==> src/rtl/vec_issue_ctrl.sv <==
// Vector-instruction issue controller: buffers core vector instructions in a FIFO,
// fetches the scalar rs1 operand when needed and issues to the coprocessor over valid/ready.
module vec_issue_ctrl #(
    parameter int unsigned DEPTH    = 4,
    parameter int unsigned XLEN     = 32,
    parameter int unsigned REG_BITS = 5
) (
    input  logic                     clk,
    input  logic                     nrst,
    input  logic [XLEN-1:0]          core_instr,
    input  logic                     core_valid,
    output logic                     core_stall,
    input  logic                     flush,
    output logic [REG_BITS-1:0]      v_rd_xreg_addr,
    input  logic [XLEN-1:0]          xreg_out,
    output logic [XLEN-1:0]          v_instr,
    output logic [XLEN-1:0]          v_xop,
    output logic                     v_valid,
    input  logic                     v_ready,
    output logic [$clog2(DEPTH):0]   count,
    output logic                     overflow
);

    localparam int unsigned AW = $clog2(DEPTH);

    localparam logic [1:0] S_IDLE    = 2'd0;
    localparam logic [1:0] S_FETCH_X = 2'd1;
    localparam logic [1:0] S_ISSUE   = 2'd2;

    logic [XLEN-1:0] mem_q [DEPTH];
    logic [AW:0]     wr_ptr_q, wr_ptr_d;
    logic [AW:0]     rd_ptr_q, rd_ptr_d;
    logic [AW:0]     count_q, count_d;
    logic [1:0]      state_q, state_d;
    logic [XLEN-1:0] instr_q, instr_d;
    logic [XLEN-1:0] xop_q, xop_d;
    logic            overflow_q, overflow_d;

    logic            full, empty, push, pop;
    logic [XLEN-1:0] head;

    function automatic logic need_x(input logic [6:0] opcode, input logic [2:0] funct3);
        logic r;
        r = 1'b0;
        if (opcode == 7'h57)
            r = (funct3 == 3'b100) || (funct3 == 3'b110) || (funct3 == 3'b111);
        else if (opcode == 7'h07 || opcode == 7'h27)
            r = 1'b1;
        return r;
    endfunction

    assign full  = (count_q == (AW+1)'(DEPTH));
    assign empty = (count_q == '0);
    assign push  = core_valid & ~full;
    assign head  = mem_q[rd_ptr_q[AW-1:0]];

    // A pop loads the output register from either IDLE or a completed ISSUE handshake.
    always_comb begin
        state_d = state_q;
        instr_d = instr_q;
        xop_d   = xop_q;
        pop     = 1'b0;
        case (state_q)
            S_IDLE: begin
                if (!empty) begin
                    pop     = 1'b1;
                    instr_d = head;
                    if (need_x(head[6:0], head[14:12])) begin
                        state_d = S_FETCH_X;
                    end else begin
                        state_d = S_ISSUE;
                        xop_d   = '0;
                    end
                end
            end
            S_FETCH_X: begin
                xop_d   = xreg_out;
                state_d = S_ISSUE;
            end
            S_ISSUE: begin
                if (v_ready) begin
                    if (!empty) begin
                        pop     = 1'b1;
                        instr_d = head;
                        if (need_x(head[6:0], head[14:12])) begin
                            state_d = S_FETCH_X;
                        end else begin
                            xop_d = '0;
                        end
                    end else begin
                        state_d = S_IDLE;
                    end
                end
            end
            default: state_d = S_IDLE;
        endcase
        if (flush) state_d = S_IDLE;
    end

    always_comb begin
        wr_ptr_d   = wr_ptr_q + (AW+1)'(push);
        rd_ptr_d   = rd_ptr_q + (AW+1)'(pop);
        count_d    = count_q + (AW+1)'(push) - (AW+1)'(pop);
        overflow_d = overflow_q | (core_valid & full);
        if (flush) begin
            wr_ptr_d = '0;
            rd_ptr_d = '0;
            count_d  = '0;
        end
    end

    always_ff @(posedge clk) begin
        if (push) mem_q[wr_ptr_q[AW-1:0]] <= core_instr;
    end

    always_ff @(posedge clk or negedge nrst) begin
        if (!nrst) begin
            wr_ptr_q   <= '0;
            rd_ptr_q   <= '0;
            count_q    <= '0;
            state_q    <= S_IDLE;
            instr_q    <= '0;
            xop_q      <= '0;
            overflow_q <= 1'b0;
        end else begin
            wr_ptr_q   <= wr_ptr_d;
            rd_ptr_q   <= rd_ptr_d;
            count_q    <= count_d;
            state_q    <= state_d;
            instr_q    <= instr_d;
            xop_q      <= xop_d;
            overflow_q <= overflow_d;
        end
    end

    assign core_stall     = full;
    assign count          = count_q;
    assign overflow       = overflow_q;
    assign v_valid        = (state_q == S_ISSUE);
    assign v_instr        = instr_q;
    assign v_xop          = xop_q;
    assign v_rd_xreg_addr = (state_q == S_FETCH_X) ? instr_q[15 +: REG_BITS] : '0;

endmodule

==> config.mk <==
export PLATFORM = ihp-sg13g2
export DESIGN_NAME = vec_issue_ctrl
export DESIGN_NICKNAME = d
export VERILOG_FILES = /design/src/rtl/vec_issue_ctrl.sv
export SDC_FILE = /design/constraint.sdc
export NUM_CORES = 1
export LEC_CHECK = 0
export ABC_AREA = 1
export BUFFER_PORTS_ARGS = -buffer_cell sg13g2_buf_2
export CORE_MARGIN = 25
export CORE_UTILIZATION = 25
export CTS_BUF_LIST = sg13g2_buf_16
export DETAILED_ROUTE_END_ITERATION = 16
export PLACE_DENSITY_LB_ADDON = 0.15
export SETUP_SLACK_MARGIN = 0.5
export SKIP_CTS_REPAIR_TIMING = 1
export SLEW_MARGIN = 10
export SYNTH_ARGS = -nofsm -noshare
export SYNTH_HDL_FRONTEND = slang
export SYNTH_SLANG_ARGS = --single-unit
==> constraint.sdc <==
create_clock -name clk -period 1.2 [get_ports clk]
set_input_delay 0.06 -clock clk [delete_from_list [all_inputs] [get_ports clk]]
set_output_delay 0.06 -clock clk [all_outputs]
set_load 0.01 [all_outputs]
# == Word level (Yosys, flattened, before mapping) ==
# Memories as Yosys holds them, arrays and structs flattened.
# Index checks and enable logic that the tools add are counted.
# classes
muxes,31
n_eq_ne,17
bitwise_logic,4
add_sub_neg,4
n_reduce_logical,10
# ops
op,count
32-bit 2-to-1 mux,7
32-bit case mux with 3 select lines,1
32-bit case mux with 2 select lines,1
3-bit equality test (second input constant),4
2-bit 2-to-1 mux,6
1-bit 2-to-1 mux,10
3-bit by 1-bit adder with 3-bit output,3
3-bit 2-to-1 mux,3
2-bit inequality test (second input constant),4
7-bit by 3-bit equality test with 1-bit output (second input constant),1
7-bit by 6-bit equality test with 1-bit output (second input constant),1
7-bit equality test (second input constant),1
2-bit case mux with 3 select lines,1
6-bit AND reduction,1
5-bit 2-to-1 mux,1
4-bit by 2-bit inequality test with 1-bit output (second input constant),1
3-bit zero test,1
1-bit logical OR,3
3-bit by 2-bit inequality test with 1-bit output (second input constant),1
3-bit inequality test (second input constant),1
3-bit AND reduction,1
3-bit nonzero test,1
3-bit by 1-bit subtractor with 3-bit output,1
1-bit AND,2
other kinds (9),9
# word_totals
input_bits,69
memories,1
output_inout_bits,75
register_bits,76
wordCells,74
ramBits,128
# memory_table
name,words,word_bits,rd,rd_ports_with_merged_regs,wr,line,source
mem_q,4,32,1,0,1,30,logic [XLEN-1:0] mem_q [DEPTH];

# == Longest topological paths before layout ==
# Gate-level depths: netlist (run 1).
# An unclocked memory read counts as a cell.
# depth
depth_word,13
ltp_mapped,15
depth_no_buf,13

# == Least setup slack after synthesis (run 1) ==
# OpenSTA, ideal clock, no wires.
# synth_path
path_kind,register to register
from,register rd_ptr_q[0]
to,"register xop_q[0], in the netlist v_xop[0]"
t_arrival_ns,1.102
path_slack_ns,-0.020
stages_incl_launch_ff,16
setup_time_ns,0.117
period_less_slack_ns,1.220
cell_sequence,dfrbpq_1 buf_16 buf_16 a21oi_2 o21ai_1 nand2_2 nor2_2 nand2_2 nor2_2 nand2_2 nand2_2 nand2_2 nand2_2 buf_8 nand2_2 nand2_2
# synth_via
elab_chain_len,10
# synth_rtl
element,line,source
"start, declared",32,"logic [AW:0] rd_ptr_q, rd_ptr_d;"
"start signal, assigned",127,rd_ptr_q <= rd_ptr_d;
memory read 4 x 32 bit (*),n/a,
7-bit by 3-bit equality test with 1-bit output (tied with other cells),47,else if (opcode == 7'h07 || opcode == 7'h27)
1-bit logical OR (on tied branches),"47, 46",
1-bit 2-to-1 mux or 1-bit logical OR (tied branches),"47, 46",
1-bit 2-to-1 mux (*),45,if (opcode == 7'h57)
1-bit 2-to-1 mux (*),65,if (!empty) begin
1-bit 2-to-1 mux,81,if (v_ready) begin
1-bit 2-to-1 mux,63,case (state_q)
2-bit inequality test (no source line),n/a,
6-bit AND reduction (no source line) (*),n/a,
"end signal, assigned",131,xop_q <= xop_d;
"end, declared",36,"logic [XLEN-1:0] xop_q, xop_d;"
# Mark *: on every way between the ends. The rest lies on a longest branch, timed or not. The select of a mux whose other input is x is not followed.
# A chain may end at the register's enable or synchronous reset.

# == Final worst setup path (run 1) ==
# layout_path
from,register rd_ptr_q[0]
to,"register xop_q[28], in the netlist v_xop[28]"
# Same word-level chain as after synthesis.

==> reports/metrics.yaml, run 1 <==
postPlaceCellArea_um2: 20700
leakage_nw: 2780
yosysSeqAreaShare: 0.587
synth_common_cells: "214 x o21ai_1, 206 x nand2_1, 202 x dfrbpq_1"
yosysTopAreaCell: "dfrbpq_1"
min_to: "state_q[1]"
dp_hpwl_um: 29100
synth.area.top_cells: "dfrbpq_1 59%, o21ai_1 12%, nand2_1 8.9%"
tap_cells: 0
hold_depth: 4
syn_inst: 984
hp-start: "v_ready"
post-route-drc-count: 0
antenna_cells: 0
cts_tree: "done"
reg2reg_from: "rd_ptr_q[0]"
utilization: 0.383
drive_gt1_frac: 0.400
grt_pass1_wl_um: 55100
vias: 7711
cts_sinks: 202
die_area_um2: 95900
cts_buffer_depth: 3
core-area_um2: 66600
worst-r2r-setup-slack_ps: -190
crit_type: "reg2reg"
layout_worst_path_cycle_share: 1.16
grt_antenna_before_repair: 0
crit_path_end_kind: "flop"
antenna_left: 0
synth.avg_cell_area_um2: 17.1
gp_congestion: 0.537
track_usage: 0.0493
die_h_um: 310
rsz0062_at_grt: "true"
slew_violations: 0
htreeDepth: 2
row_count: 68
finalSetupTns_ps: -5850
arrival_ps: 1520
cp-start-kind: "flop"
clk_pin_slew_ps: 30
stdcell_area_um2: 25500
clockRootBuffer: "buf_16"
final_nets: 1559
slew_headroom: 0.907
power_w: 0.0310
syn-cell-area_um2: 16900
clk_latency_ps: 250
status: "finished, violations left"
synth_top_area_share: 0.587
required_ps: 1330
cts_made_buffers: 31
finalHoldViolations: 0
fin_ws_ps: -186
r2r_cells: 15
min_period_ps: 1390
routed_wl_um: 38600
setup_violations: 34
syn_to_final_growth_pct: 51.5
critPathMaxFanout: 7
io_buffer_count: 143
yosysUniqueCellTypes: 30
finalClockSkew_ps: 6.77
grt_remaining_overflow: 0
drv_fanout: 0
violations: "negative setup slack"
fmax_mhz: 721
worst_slew_pin_slew_ps: 233
pin_count: 144
r2r-end: "v_xop[28]"
drtPass1Iterations: 4
dp.cells: 1357
fillers: 4182
grt_pass1_vias: 7783
ys.warnings.count: 1
post_drt_wl_per_cell_um: 25.9
power_density_nw_per_um2: 1210
max_cap_violations: 0
die_w_um: 310
hp-class: "in2reg"
peakVddDrop_mv: 20.4
yosys_most_used_dff: "dfrbpq_1"
multiInputGateArea_um2: 6460
yosys_register_bits: 202
stdcell_count: 1491
viasPerCell: 5.17
grt_max_degree: 9
synth_most_common_cell: "o21ai_1"
start_util: 0.253
drt_iter0_markers: 246
seqCellArea_um2: 9910
## report_power, final
group / internal (W) / total [W] / switching, W
sequential: 0.0131 / 0.0142 / 0.00115
clock: 0.00412 / 0.00623 / 0.00211
combinational: 0.00578 / 0.0106 / 0.00481
## critical path, cell delays in order (launching register included)
cell and delay, ps:
dfrbpq_2 280, buf_8 130, nand2_2 40, nand3_1 60, nand2_2 70, nor2_2 50
nand3_1 110, nand2_2 70, nand2_2 60, nand2_2 40, nand2_2 50, nand2_2 40
buf_8 100, buf_8 90, nand2_2 50, nand2_2 30
## registers in the layout, indices dropped and copies added (netlist names)
| signal | count |
|---|---|
| overflow | 1 |
| v_instr | 32 |
| count | 3 |
| v_xop | 32 |
| rd_ptr_q | 2 |
| state_q | 2 |
| mem_q | 128 |
| wr_ptr_q | 2 |
## per-layer routing
metal / routed length [um] / track usage / vias up
Metal1: - / - / 4245
Metal2: 19200 / 0.105 / 3445
Metal3: 19300 / 0.0924 / 21
Metal4: 137 / 0 / 0
Metal5: 0 / 0 / -
## final cells by class
| class | instances | area share |
|---|---|---|
| Tie cell | 128 | 0.0364 |
| Multi-Input combinational cell | 639 | 0.253 |
| Timing Repair Buffer | 407 | 0.244 |
| Clock buffer | 34 | 0.0604 |
| Inverter | 81 | 0.0188 |
| Sequential cell | 202 | 0.388 |
## worst max path at each step
stage           startpoint     endpoint  slack (ps)
2_1_floorplan  rd_ptr_q[0]     v_xop[0]          10
3_3_place_gp   rd_ptr_q[0]  v_instr[21]        -240
3_5_place_dp   rd_ptr_q[0]  v_instr[22]        -250
4_1_cts        rd_ptr_q[0]    v_xop[30]        -250
5_1_grt        rd_ptr_q[0]    v_xop[15]        -280
6_report       rd_ptr_q[0]    v_xop[28]        -190
## logic make-up after synthesis
kind of cell / synth area share
xor gates and xnor gates: 0.00258
AOI/OAI and AO/OA: 0.140
DFF: 0.587
muxes: 0.0226
buffers and inverters: 0.0727
and+or+nand+nor: 0.175
other: 0.000430
## layout by cell type, fill, tap and decap left out, drive strengths merged
| cell | instances |
|---|---|
| a21oi | 41 |
| nor3 | 8 |
| a21o | 1 |
| a22oi | 1 |
| dfrbpq | 202 |
| inv | 81 |
| mux2 | 21 |
| and3 | 1 |
| nand2b | 2 |
| xor2 | 1 |
| dlygate4sd3 | 34 |
| xnor2 | 2 |
| o21ai | 214 |
| nor2 | 51 |
| nand3 | 6 |
| buf | 407 |
| nand2 | 281 |
| nor2b | 9 |
| tiehi | 128 |
## through the flow
step / setup slack [ps] / hold slack [ps]
after floorplan: 13.5 / 157
final: -186 / 46.4
after global placement: -239 / 239
after global routing: -284 / 18.8
after CTS: -254 / -64.6
after detailed placement: -251 / 241
Power figures use the tool's default switching activity.
==> run 2, diff against run 1 <==
--- a/config.mk
+++ b/config.mk
@@ -7,6 +7,8 @@
 export LEC_CHECK = 0
 export ABC_AREA = 1
 export BUFFER_PORTS_ARGS = -buffer_cell sg13g2_buf_2
+export CELL_PAD_IN_SITES_DETAIL_PLACEMENT = 1
+export CELL_PAD_IN_SITES_GLOBAL_PLACEMENT = 1
 export CORE_MARGIN = 25
 export CORE_UTILIZATION = 25
 export CTS_BUF_LIST = sg13g2_buf_16
==> reports/metrics.yaml, run 2 (synthesis results as in run 1) <==
leakage_nw: 2670  # -4.0%
post_drt_wl_per_cell_um: 26.2  # +1.2%
final_common_cell: "o21ai_1"
cts_tree: "done"
slew_violations: 0  # unchanged
cp_slowest_cell: "dfrbpq_2"
grt_pass1_wl_um: 57700  # +4.9%
max_cap_violations: 0  # unchanged
grt_remaining_overflow: 0  # unchanged
status: "finished, violations left"
tap_cells: 0  # unchanged
critPathMaxFanout: 8  # +1
min_period_ps: 1390  # +5.74 ps
pin_count: 144  # unchanged
antenna_left: 0  # unchanged
crit_path_end_kind: "flop"
layout_worst_path_cycle_share: 1.16  # +0.00478
utilization: 0.385  # +0.00161
track_usage: 0.0508  # +0.00151
drt_iter0_markers: 209  # -15%
postPlaceCellArea_um2: 20500  # -0.93%
final_nets: 1560  # +0.064%
antenna_cells: 0  # unchanged
cts_sinks: 202  # unchanged
grt_max_degree: 9  # unchanged
cts_made_buffers: 31  # unchanged
hp-class: "in2reg"
die_h_um: 310  # unchanged
die_area_um2: 95900  # unchanged
required_ps: 1340  # about the same
worst_slew_pin_slew_ps: 232  # -1.65 ps
clockRootBuffer: "buf_16"
violations: "negative setup slack"
fin_ws_ps: -192  # -5.74 ps
clk_pin_slew_ps: 30  # about the same
gp_congestion: 0.533  # -0.58%
start_util: 0.253  # unchanged
rsz0062_at_grt: "true"
peakVddDrop_mv: 25.5  # +25%
stdcell_area_um2: 25700  # +0.42%
cpMostUsedCell: "nand2_2"
core-area_um2: 66600  # unchanged
drv_fanout: 0  # unchanged
slew_headroom: 0.908  # about the same
io_buffer_count: 143  # unchanged
drive_gt1_frac: 0.384  # -0.0164
largest_register_ffs: 128  # unchanged
grt_pass1_vias: 8350  # +7.3%
power_density_nw_per_um2: 1230  # +0.96%
die_w_um: 310  # unchanged
grt_antenna_before_repair: 0  # unchanged
viasPerCell: 5.12  # -1.0%
r2r_cells: 14  # -1
cp-start-kind: "flop"
dp_hpwl_um: 29700  # +2.2%
clk_latency_ps: 250  # about the same
row_count: 68  # unchanged
setup_violations: 46  # +35%
htreeDepth: 2  # unchanged
vias: 7636  # -0.97%
syn_to_final_growth_pct: 52.1
post-route-drc-count: 0  # unchanged
finalClockSkew_ps: 6.24  # -0.530 ps
drtPass1Iterations: 6  # +2
crit_path_max_incr_delay_ps: 230  # -50 ps
fmax_mhz: 718  # -0.41%
arrival_ps: 1530  # about the same
cts_buffer_depth: 3  # unchanged
finalHoldViolations: 0  # unchanged
hold_depth: 2  # -2
path_cells: "buf_8 -> buf_16 -> a21oi_2 -> a22oi_1 -> nand3_1 -> nand2_2 -> nand2_2 -> nand2_2 -> nand2_2 -> nand2_2 -> buf_8 -> buf_16 -> nand2_2 -> nand2_2"
final_cell_mix: "214 x o21ai_1, 206 x nand2_2, 195 x dfrbpq_1, 160 x buf_2, 128 x tiehi"
crit_type: "reg2reg"
routed_wl_um: 39100  # +1.2%
run 2: metrics by stage:
step	setup WS [ps]	power, W	cells	hold slack [ps]	TNS, ps
after floorplan	13.5	0.0203	1111	157	0
after global placement	-280	0.0223	1359	236	-10770
after detailed placement	-526	0.0224	1361	239	-19640
after CTS	-534	0.0287	1395	-60.4	-20680
after global routing	-306	0.0332	1492	11.0	-11590
final	-192	0.0314	1492	19.4	-6800
run 2: final cells by class:
class	count	area, um^2
sequential	202	9910
fill	4537	41000
multi-input combinational	639	6400
inverter	81	497
clock buffer	34	1540
timing repair buffer	408	6380
tie	128	929
run 2: final timing paths:
check                            startpoint    endpoint  slack (ps)
worst max-delay path            rd_ptr_q[0]    v_xop[4]        -190
worst min-delay path                  flush    count[2]          20
worst max register to register  rd_ptr_q[0]    v_xop[4]        -190
worst min register to register    v_xop[13]   v_xop[13]         280
max in group asynchronous              nrst  v_instr[2]         640
min in group asynchronous              nrst   v_xop[30]          80
run 2: critical path: cells and delay by family (launching register included):
kind / cells / cell delay [ps]
and+or+nand+nor: 8 / 470
AOI/OAI and AO/OA: 2 / 220
DFF: 1 / 230
buffers and inverters: 4 / 360
run 2: power by group:
part / total (W) / switching, W / internal (W)
combinational: 0.0110 / 0.00494 / 0.00611
clock: 0.00625 / 0.00213 / 0.00412
sequential: 0.0142 / 0.00110 / 0.0131
run 2: layer usage:
layer	wire length, um	track usage	share of wire
Metal5	0	0	0
Metal4	50	0	0.0013
Metal3	18900	0.0936	0.48
Metal2	20100	0.111	0.52
==> run 3, diff against run 2 <==
--- a/config.mk
+++ b/config.mk
@@ -9,14 +9,14 @@
 export BUFFER_PORTS_ARGS = -buffer_cell sg13g2_buf_2
 export CELL_PAD_IN_SITES_DETAIL_PLACEMENT = 1
 export CELL_PAD_IN_SITES_GLOBAL_PLACEMENT = 1
-export CORE_MARGIN = 25
+export CORE_MARGIN = 22
 export CORE_UTILIZATION = 25
 export CTS_BUF_LIST = sg13g2_buf_16
 export DETAILED_ROUTE_END_ITERATION = 16
 export PLACE_DENSITY_LB_ADDON = 0.15
 export SETUP_SLACK_MARGIN = 0.5
 export SKIP_CTS_REPAIR_TIMING = 1
-export SLEW_MARGIN = 10
+export SLEW_MARGIN = 20
 export SYNTH_ARGS = -nofsm -noshare
 export SYNTH_HDL_FRONTEND = slang
 export SYNTH_SLANG_ARGS = --single-unit
==> reports/metrics.yaml, run 3 (synthesis results as in run 1) <==
status: "finished, violations left"
violations: "negative setup slack"
layout_worst_path_cycle_share: 1.18  # +0.0219
core-area_um2: 66600  # unchanged
dp_hpwl_um: 29800  # +0.21%
crit_end: "v_xop[1]"
antenna_left: 0  # unchanged
use_metal4: 0  # unchanged
drt-metal2-wl_um: 20500  # +1.6%
gr-max-usage-layer: "Metal2"
clockRootBuffer: "buf_16"
stdcell_count: 1500  # +0.54%
r2r-end: "v_xop[1]"
io_buffer_count: 143  # unchanged
slew_headroom: 0.877  # -0.0303
final_cell_mix: "214 x o21ai_1, 202 x nand2_2, 195 x dfrbpq_1, 162 x buf_2, 128 x tiehi"
grt_max_degree: 9  # unchanged
grt_pass1_wl_um: 57700  # about the same
arrival_ps: 1550  # +20 ps
gp_congestion: 0.544  # +2.1%
stdcell_area_um2: 26300  # +2.4%
post-route-drc-count: 0  # unchanged
row_count: 68  # unchanged
postPlaceCellArea_um2: 20800  # +1.8%
grt_pass1_vias: 8339  # -0.13%
power_w: 0.0321  # +2.2%
final_common_cell: "o21ai_1"
drt_iter0_markers: 251  # +20%
final_nets: 1568  # +0.51%
viasPerCell: 5.12  # about the same
crit_type: "reg2reg"
crit_path_end_kind: "flop"
cts_tree: "done"
htreeDepth: 2  # unchanged
drv_fanout: 0  # unchanged
vias: 7682  # +0.60%
drtPass1Iterations: 4  # -2
slew_violations: 0  # unchanged
r2r_cells: 16  # +2
fin_hold_ws_ps: 38.4  # +19.1 ps
rsz0062_at_grt: "true"
finalClockSkew_ps: 6.77  # +0.529 ps
start_util: 0.253  # unchanged
required_ps: 1330  # about the same
metal4_length_um: 33  # -34%
cts_buffer_depth: 3  # unchanged
reg2reg_from: "rd_ptr_q[0]"
grtUsagemetal2: 0.118  # +0.00760
syn_to_final_growth_pct: 55.7
cts_made_buffers: 31  # unchanged
drive_gt1_frac: 0.397  # +0.0126
tap_cells: 0  # unchanged
peakVddDrop_mv: 23.8  # -6.5%
finalHoldViolations: 0  # unchanged
utilization: 0.394  # +0.00918
dp.cells: 1363  # +0.15%
leakage_nw: 2640  # -0.95%
fmax_mhz: 705  # -1.8%
die_area_um2: 92300  # -3.8%
antenna_cells: 0  # unchanged
setup_violations: 36  # -22%
grt_use_metal3: 0.0958  # +0.00217
die_w_um: 304  # -1.9%
pin_count: 144  # unchanged
clk_pin_slew_ps: 30  # about the same
track_usage: 0.0531  # +0.00228
power_density_nw_per_um2: 1220  # -0.19%
clk_latency_ps: 250  # about the same
routed_wl_um: 39300  # +0.52%
min_period_ps: 1420  # +26.2 ps
die_h_um: 304  # -1.9%
hp-class: "in2reg"
grt_antenna_before_repair: 0  # unchanged
crit_start: "rd_ptr_q[0]"
critPathMaxFanout: 8  # unchanged
worst-r2r-setup-slack_ps: -220  # -30 ps
grt_remaining_overflow: 0  # unchanged
cts_sinks: 202  # unchanged
worst_slew_pin_slew_ps: 308  # +75.9 ps
fin_ws_ps: -218  # -26.2 ps
wl_metal3_um: 18800  # -0.58%
largest_register_ffs: 128  # unchanged
cp-start-kind: "flop"
post_drt_wl_per_cell_um: 26.2  # about the same
max_cap_violations: 0  # unchanged
fillers: 4497  # -0.88%
## run 3: cell count changes in the layout (fill, tap and decap cells not counted), sizes merged
cell	before	now
dlygate4sd3	33	35
buf	409	415
## run 3: worst max-delay path, stage by stage, from the launching register on
cell,delay (ps)
dfrbpq_2,240
buf_8,120
buf_16,70
nand2_2,50
nand3_1,60
nand2_2,60
nor2_1,70
nand3_1,90
nand2_1,60
nand2_2,80
nand2_2,50
nand2_2,50
nand2_2,50
buf_16,100
buf_8,80
nand2_2,50
nand2_2,30
## run 3: power breakdown
part | total (W) | switching (W) | internal, W
Clock | 0.00619 | 0.00207 | 0.00412
Sequential | 0.0142 | 0.00114 | 0.0131
Combinational | 0.0117 | 0.00509 | 0.00666
## run 3: metrics by stage
step | setup TNS [ps] | worst slack (ps)
5_1_grt | -10770 | -320
3_5_place_dp | -10310 | -276
4_1_cts | -10930 | -271
2_1_floorplan | 0 | 13.5
6_report | -7230 | -218
3_3_place_gp | -8710 | -242
## run 3: worst min-delay path by stage
| stage | from | end | slack (ps) | cells after the start |
|---|---|---|---|---|
| floorplan | nrst | overflow | 160 | 0 |
| global placement | xreg_out[23] | v_xop[23] | 240 | 3 |
| detailed placement | xreg_out[23] | v_xop[23] | 240 | 3 |
| CTS | xreg_out[23] | v_xop[23] | -70 | 3 |
| global route | core_instr[10] | mem_q[2][10] | 10 | 3 |
| finish | core_instr[10] | mem_q[3][10] | 40 | 3 |
## run 3: metal layers
layer,part of all wire,vias up
Metal4,0.00084,0
Metal1,-,4261
Metal5,0,-
Metal3,0.48,8
Metal2,0.52,3413
## run 3: cell type report
type | count | area, um^2 | share of cell area
repair buffers | 416 | 6960 | 0.265
tie cells | 128 | 929 | 0.0354
clock buffers | 34 | 1540 | 0.0587
inverters | 81 | 492 | 0.0187
flip-flops and latches | 202 | 9910 | 0.377
multi-input cells | 639 | 6430 | 0.245
